[config.mk]
export PLATFORM = ihp-sg13g2
export DESIGN_NAME = report_stream_arbiter_flat
export DESIGN_NICKNAME = d
export VERILOG_FILES = /design/src/rtl/report_stream_arbiter_if.sv /design/src/rtl/report_stream_arbiter.sv /design/src/flat_wrapper.sv
export SDC_FILE = /design/constraint.sdc
export NUM_CORES = 1
export LEC_CHECK = 0
export BUFFER_PORTS_ARGS = -buffer_cell sg13g2_buf_2
export CAP_MARGIN = 10
export CORE_MARGIN = 22
export CORE_UTILIZATION = 33
export DETAILED_ROUTE_END_ITERATION = 7
export PLACE_DENSITY = 0.64
export SYNTH_ARGS = -nofsm -noshare
export SYNTH_HDL_FRONTEND = slang
export SYNTH_SLANG_ARGS = --single-unit
[constraint.sdc]
create_clock -name clk -period 1.2 [get_ports clk]
set_input_delay 0.12 -clock clk [delete_from_list [all_inputs] [get_ports clk]]
set_output_delay 0.12 -clock clk [all_outputs]
set_load 0.01 [all_outputs]
[src/rtl/report_stream_arbiter_if.sv]
// Handshake bundle between NUM_SRC byte-stream sources, the arbiter and one byte sink.
// master is the arbiter's view; slave is the view of whatever surrounds it.
interface report_stream_arbiter_if #(
  parameter int NUM_SRC = 2
);
  logic [8*NUM_SRC-1:0] src_data;
  logic [NUM_SRC-1:0]   src_valid;
  logic [NUM_SRC-1:0]   src_require;
  logic [7:0]           out_data;
  logic                 out_valid;
  logic                 out_require;
  logic [NUM_SRC-1:0]   grant;
  logic                 busy;
  logic                 burst_cut;

  modport master (
    input  src_data, src_valid, out_require,
    output src_require, out_data, out_valid, grant, busy, burst_cut
  );

  modport slave (
    output src_data, src_valid, out_require,
    input  src_require, out_data, out_valid, grant, busy, burst_cut
  );
endinterface

[src/rtl/report_stream_arbiter.sv]
// Round-robin, message-granular arbiter sharing one byte sink between NUM_SRC sources.
// A grant lasts until the owner drops valid or MAX_BURST bytes have been sent.
module report_stream_arbiter #(
  parameter int NUM_SRC   = 2,
  parameter int MAX_BURST = 128
) (
  input logic                     clk,
  input logic                     rst,
  report_stream_arbiter_if.master bus
);
  localparam int CW = $clog2(MAX_BURST + 1);
  localparam int IW = (NUM_SRC > 1) ? $clog2(NUM_SRC) : 1;

  typedef enum logic {S_IDLE, S_GRANT} state_t;

  state_t             state_q, state_d;
  logic [NUM_SRC-1:0] grant_q, grant_d;
  logic [IW-1:0]      last_q, last_d;
  logic [CW-1:0]      count_q, count_d;
  logic               cut_q, cut_d;

  logic [IW-1:0]      winner, cand;
  logic               any_valid;
  logic               owner_valid;
  logic               xfer;
  logic [7:0]         owner_data;

  // Offsets are walked from NUM_SRC down to 1 so the nearest requester after last_q is kept.
  always_comb begin
    winner    = last_q;
    cand      = last_q;
    any_valid = 1'b0;
    for (int k = NUM_SRC; k >= 1; k--) begin
      cand = IW'((int'(last_q) + k) % NUM_SRC);
      if (bus.src_valid[cand]) begin
        winner    = cand;
        any_valid = 1'b1;
      end
    end
  end

  // grant_q is one-hot or zero, so an AND-OR mux yields 8'h00 while idle.
  always_comb begin
    owner_data = 8'h00;
    for (int i = 0; i < NUM_SRC; i++) begin
      if (grant_q[i]) owner_data = owner_data | bus.src_data[8*i +: 8];
    end
  end

  assign owner_valid = |(grant_q & bus.src_valid);
  assign xfer        = owner_valid & bus.out_require;

  assign bus.out_valid   = owner_valid;
  assign bus.out_data    = owner_data;
  assign bus.src_require = grant_q & bus.src_valid & {NUM_SRC{bus.out_require}};
  assign bus.grant       = grant_q;
  assign bus.busy        = (state_q == S_GRANT);
  assign bus.burst_cut   = cut_q;

  // NOTE: every signal gets its hold value before the case so no path leaves one unassigned (no latch).
  always_comb begin
    state_d = state_q;
    grant_d = grant_q;
    last_d  = last_q;
    count_d = count_q;
    cut_d   = 1'b0;
    case (state_q)
      S_IDLE: begin
        if (any_valid) begin
          state_d = S_GRANT;
          grant_d = NUM_SRC'(1) << winner;
          last_d  = winner;
          count_d = '0;
        end
      end
      S_GRANT: begin
        if (xfer) count_d = count_q + 1'b1;
        // The burst limit takes priority so a cut is still flagged if valid also drops.
        if (xfer && (count_q == CW'(MAX_BURST - 1))) begin
          state_d = S_IDLE;
          grant_d = '0;
          cut_d   = 1'b1;
        end else if (!owner_valid) begin
          state_d = S_IDLE;
          grant_d = '0;
        end
      end
      default: begin
        state_d = S_IDLE;
        grant_d = '0;
      end
    endcase
  end

  // NOTE: state registers use non-blocking assignment so every flop samples pre-edge values.
  always_ff @(posedge clk) begin
    if (rst) begin
      state_q <= S_IDLE;
      grant_q <= '0;
      last_q  <= IW'(NUM_SRC - 1);
      count_q <= '0;
      cut_q   <= 1'b0;
    end else begin
      state_q <= state_d;
      grant_q <= grant_d;
      last_q  <= last_d;
      count_q <= count_d;
      cut_q   <= cut_d;
    end
  end
endmodule

[src/flat_wrapper.sv]
// flat-port wrapper written by rule: the top's interface ports become plain ports
module report_stream_arbiter_flat 
#(
  parameter int NUM_SRC   = 2,
  parameter int MAX_BURST = 128
)
  (clk, rst, bus_src_data, bus_src_valid, bus_out_require, bus_src_require, bus_out_data, bus_out_valid, bus_grant, bus_busy, bus_burst_cut);
  report_stream_arbiter_if #(.NUM_SRC(NUM_SRC)) bus_i ();
  input logic clk;
  input logic rst;
  input wire logic [$bits(bus_i.src_data)-1:0] bus_src_data;
  input wire logic [$bits(bus_i.src_valid)-1:0] bus_src_valid;
  input wire logic [$bits(bus_i.out_require)-1:0] bus_out_require;
  output wire logic [$bits(bus_i.src_require)-1:0] bus_src_require;
  output wire logic [$bits(bus_i.out_data)-1:0] bus_out_data;
  output wire logic [$bits(bus_i.out_valid)-1:0] bus_out_valid;
  output wire logic [$bits(bus_i.grant)-1:0] bus_grant;
  output wire logic [$bits(bus_i.busy)-1:0] bus_busy;
  output wire logic [$bits(bus_i.burst_cut)-1:0] bus_burst_cut;
  assign bus_i.src_data = bus_src_data;
  assign bus_i.src_valid = bus_src_valid;
  assign bus_i.out_require = bus_out_require;
  assign bus_src_require = bus_i.src_require;
  assign bus_out_data = bus_i.out_data;
  assign bus_out_valid = bus_i.out_valid;
  assign bus_grant = bus_i.grant;
  assign bus_busy = bus_i.busy;
  assign bus_burst_cut = bus_i.burst_cut;
  report_stream_arbiter #(.NUM_SRC(NUM_SRC), .MAX_BURST(MAX_BURST)) u_core (.clk(clk), .rst(rst), .bus(bus_i));
endmodule
; Yosys cells after proc, flatten, opt, wreduce, memory -nomap -nowiden
; Index checks and enable logic that the tools add are counted.
[totals]
elab_cells = 48
in_bits = 21
ff_bits = 13
out_inout_bits = 15
[op_classes]
bitwise = 5
n_reduce_logical = 6
eq_ne = 4
add_sub_neg = 3
n_mux = 22
magnitude_cmp = 2
shifts = 1
[ops]
columns = cell, n
row1 = $mux 8, 4
row2 = $pmux 8 s2, 1
row3 = $mux 1, 12
row4 = $add 8x1->8 const B, 1
row5 = $eq 8x7->1 const B, 1
row6 = $or 8x8->8, 1
row7 = $mux 2, 3
row8 = $reduce_and 2->1, 3
row9 = $and 2x2->2, 2
row10 = $lt 1x2->1 const B, 2
row11 = $pmux 2 s2, 1
row12 = $reduce_or 2->1, 2
row13 = $ne 3x3->1 const B, 1
row14 = $add 1x1->1 const B, 2
row15 = $ne 2x1->1 const B, 1
row16 = $ne 2x2->1 const B, 1
row17 = $pmux 1 s2, 1
row18 = $shl 1x1->2 const A, 1
row19 = $and 1x1->1, 1
row20 = $logic_and 1x1->1, 1
row21 = $not 1->1, 1

; Logic depth before layout (Yosys ltp)
[logic_depth]
ltp_word = 8
ltp_mapped = 4
depth_no_buf = 4

; Worst setup path before layout
; No wires, ideal clock.
[synth_path]
path_type = register to register
start = register u_core.state_q (netlist: u_core.bus.busy)
end = register u_core.count_q[2]
setup_ns = 0.118
slack_ns = 0.208
synth_period_minus_slack_ns = 0.992
path_buffers = 0
required_time_ns = 1.082
stages_incl_launch_ff = 5
t_arrival_ns = 0.874
cell_sequence = dfrbpq_1 > inv_16 > o21ai_1 > a21oi_1 > mux2_1
[synth_between]
elab_chain_cells = 3
elab_cells_between_ends = 5
classes_between = eq/ne (2) / mux (1) / bitwise (1) / reduce/logical (1)
[synth_rtl]
columns = item, line
row1 = start: declaration, report_stream_arbiter.sv:16  ; state_t state_q, state_d;
row2 = start signal: assignment, report_stream_arbiter.sv:104  ; state_q <= state_d;
row3 = $not 1->1 (no source line), n/a
row4 = $ne 2x1->1 (no source line), n/a
row5 = $reduce_and 2->1 (no source line), n/a
row6 = end signal: assignment, report_stream_arbiter.sv:107  ; count_q <= count_d;
row7 = end: declaration, report_stream_arbiter.sv:19  ; logic [CW-1:0] count_q, count_d;
; Parallel ways exist; a longest one is shown, timed or not.
; A chain may end at the register's enable or synchronous reset.

; Worst setup path after layout
[layout_path]
start = register u_core.state_q (netlist: u_core.bus.busy)
end = register u_core.count_q[3]
; Same word-level chain as after synthesis.

==> results.json <==
{
  "status": "finished, final reports clean",
  "boundaryPins": 36,
  "routedWlPerCell_um": 22.4,
  "cts_setup_buffers": 0,
  "syn_area_um2": 1560,
  "max_stage_delay_ps": 370,
  "cts_resized": 0,
  "portBuffers": 35,
  "syn_avg_cell_area_um2": 14.1,
  "initial_utilization_pct": 33.5,
  "maxCapViolCount": 0,
  "detail-route-antenna-nets": 0,
  "clk_path_buf_depth": 2,
  "drive_gt1_share_pct": 23.8,
  "path_max_fanout": 8,
  "r2r_slack_ps": 120,
  "finalHoldViolCount": 0,
  "tightest_slew_ps": 272,
  "rows": 18,
  "cp.arrival_ps": 1140,
  "hold_path.class": "input pin to flop",
  "insertedDiodeCount": 0,
  "yosysWarnings": 1,
  "wl_um": 3670,
  "vias_per_cell": 5.68,
  "timing.hold.ws_ps": 109,
  "clkSinkCount": 13,
  "dieArea_um2": 12700,
  "startpoint_type": "flop",
  "drt_first_pass_iters": 4,
  "drt_iter0_drc": 39,
  "maxSlewViolCount": 0,
  "slew_headroom_pct": 89.1,
  "core-area_um2": 4670,
  "required_ps": 1260,
  "clock_skew_ps": 5.52,
  "cts_tree": "built",
  "nets": 186,
  "fp.dieW_um": 113,
  "root_buffer": "buf_2",
  "dp_hpwl_um": 3080,
  "vias": 932,
  "cp-end-kind": "flop",
  "synthFlopType": "dfrbpq_1",
  "hold_path_depth": 2,
  "grt_pass1_wl_um": 5700,
  "synth_cell_types": 21,
  "crit_type": "flop to flop",
  "cellLeakagePower_nw": 171,
  "rsz0062_at_grt": "false",
  "cp_top_family": "compound AO/OA/AOI/OAI gates",
  "grt_max_degree": 9,
  "period_needed_ps": 1080,
  "n_tap_cell": 0,
  "hp-start": "rst",
  "slowest_stage": "dfrbpq_1",
  "antenna_found_initial": 0,
  "finalSetupViolCount": 0,
  "crit_buf_inv": 1,
  "reg2reg_depth": 4,
  "yosys_register_bits": 13,
  "post-route-period-util_pct": 90.2,
  "cts_inserted_buffers": 3,
  "syn2layout_area_growth_pct": 28.9,
  "gp_congestion": 0.475,
  "syn_inst": 111,
  "finalWorstSetupSlack_ps": 118,
  "worstPathCellList": "inv_16 -> o21ai_1 -> a21oi_1 -> mux2_1",
  "fin_setup_tns_ps": 0,
  "postCtsHoldBufs": 0,
  "htreeDepth": 1,
  "synth-seq-area-share_pct": 40.7,
  "min_to": "u_core.count_q[0]",
  "first_global_vias": 877,
  "r2r_end": "u_core.count_q[3]",
  "place_ws_ps": 149,
  "grt_overflow_total": 0,
  "drc": 0,
  "clk_pin_slew_ps": 80,
  "clk_latency_ps": 180,
  "max_freq_mhz": 924,
  "grt_usage_pct": 4.17,
  "ir_drop_mv": 3.27,
  "powerDensity_nw_per_um2": 440,
  "fp.dieH_um": 113,
  "reg2reg_from": "u_core.bus.busy",
  "drv_fanout": 0
}
==> registers in the layout, summed over array words and instances, names as in the netlist <==
name and flops:
u_core.bus.burst_cut 1, u_core.bus.busy 1, u_core.bus.grant 2, u_core.count_q 8
u_core.last_q 1
==> worst max path at each step <==
| stage | start | end | slack (ps) | cells past startpoint |
|---|---|---|---|---|
| floorplan | u_core.bus.busy | u_core.count_q[2] | 210 | 4 |
| global placement | u_core.bus.busy | u_core.count_q[2] | 170 | 4 |
| detailed placement | u_core.bus.busy | u_core.count_q[3] | 150 | 4 |
| CTS | u_core.bus.busy | u_core.count_q[3] | 110 | 4 |
| global route | u_core.bus.busy | u_core.count_q[3] | 50 | 4 |
| finish | u_core.bus.busy | u_core.count_q[3] | 120 | 4 |
==> power by group <==
part           switching (mW)  internal [mW]
combinational          0.0767         0.0625
sequential             0.0145          0.590
clock                  0.0902         0.0529
==> cell usage after synthesis, drive strengths merged, types with 3 or more instances <==
master	n	area share (%)
a21o	8	6.5
a21oi	10	5.8
a22oi	11	7.6
and2	7	4.1
and3	3	2.4
dfrbpq	13	41
inv	17	7.8
mux2	4	4.6
nand2	13	6.0
nand3	3	1.7
nor2	6	2.8
o21ai	4	2.3
==> layout make-up <==
class                      count  area (um^2)
tie                           13         94.3
fill                         308         2650
clock inverter                 1         5.44
sequential                    13          637
inverter                      17          122
clock buffer                   3         27.2
timing repair buffer          39          347
multi-input combinational     78          784
==> per-stage QoR <==
step | utilization, % | instances | power [mW] | cell area [um^2]
finish | 43.2 | 164 | 0.887 | 2020
global route | 43.2 | 164 | 0.919 | 2020
CTS | 43.2 | 164 | 0.893 | 2020
detailed placement | 42.5 | 160 | 0.756 | 1980
global placement | 42.5 | 160 | 0.754 | 1980
floorplan | - | 123 | 0.685 | 1650
==> worst register-to-register path: stages, from the launching register on <==
cell and delay, ps:
dfrbpq_1 370, inv_16 60, o21ai_1 240, a21oi_1 140, mux2_1 150
==> per-layer routing <==
layer / track usage (%) / up-vias / wire length, um
Metal5: 0 / - / 0
Metal4: 0 / 0 / 91
Metal3: 4.80 / 20 / 1200
Metal2: 13.0 / 425 / 2380
Metal1: - / 487 / -
==> placed cells by master, fill, tap and decap left out <==
master	count
a21o_1	8
a21oi_1	10
a221oi_1	1
a22oi_1	11
and2_1	7
and3_1	3
and4_1	1
buf_1	4
buf_2	38
dfrbpq_1	13
inv_1	17
inv_16	1
mux2_1	4
nand2_1	13
nand2b_1	2
nand3_1	3
nand4_1	2
nor2_1	6
nor3_1	2
o21ai_1	4
or2_1	1
tiehi	13
==> kinds of logic (layout without fill, tap and decap cells) <==
kind of cell    Yosys count  after routing  share of synthesized area (%)
flops                    13             13                           40.7
compound gates           34             34                           23.2
other cells               1             13                          0.464
mux                       4              4                           4.64
simple gates             40             40                           22.3
buf+inv                  19             60                           8.70
Note: power is estimated with default switching activity, not from simulation.
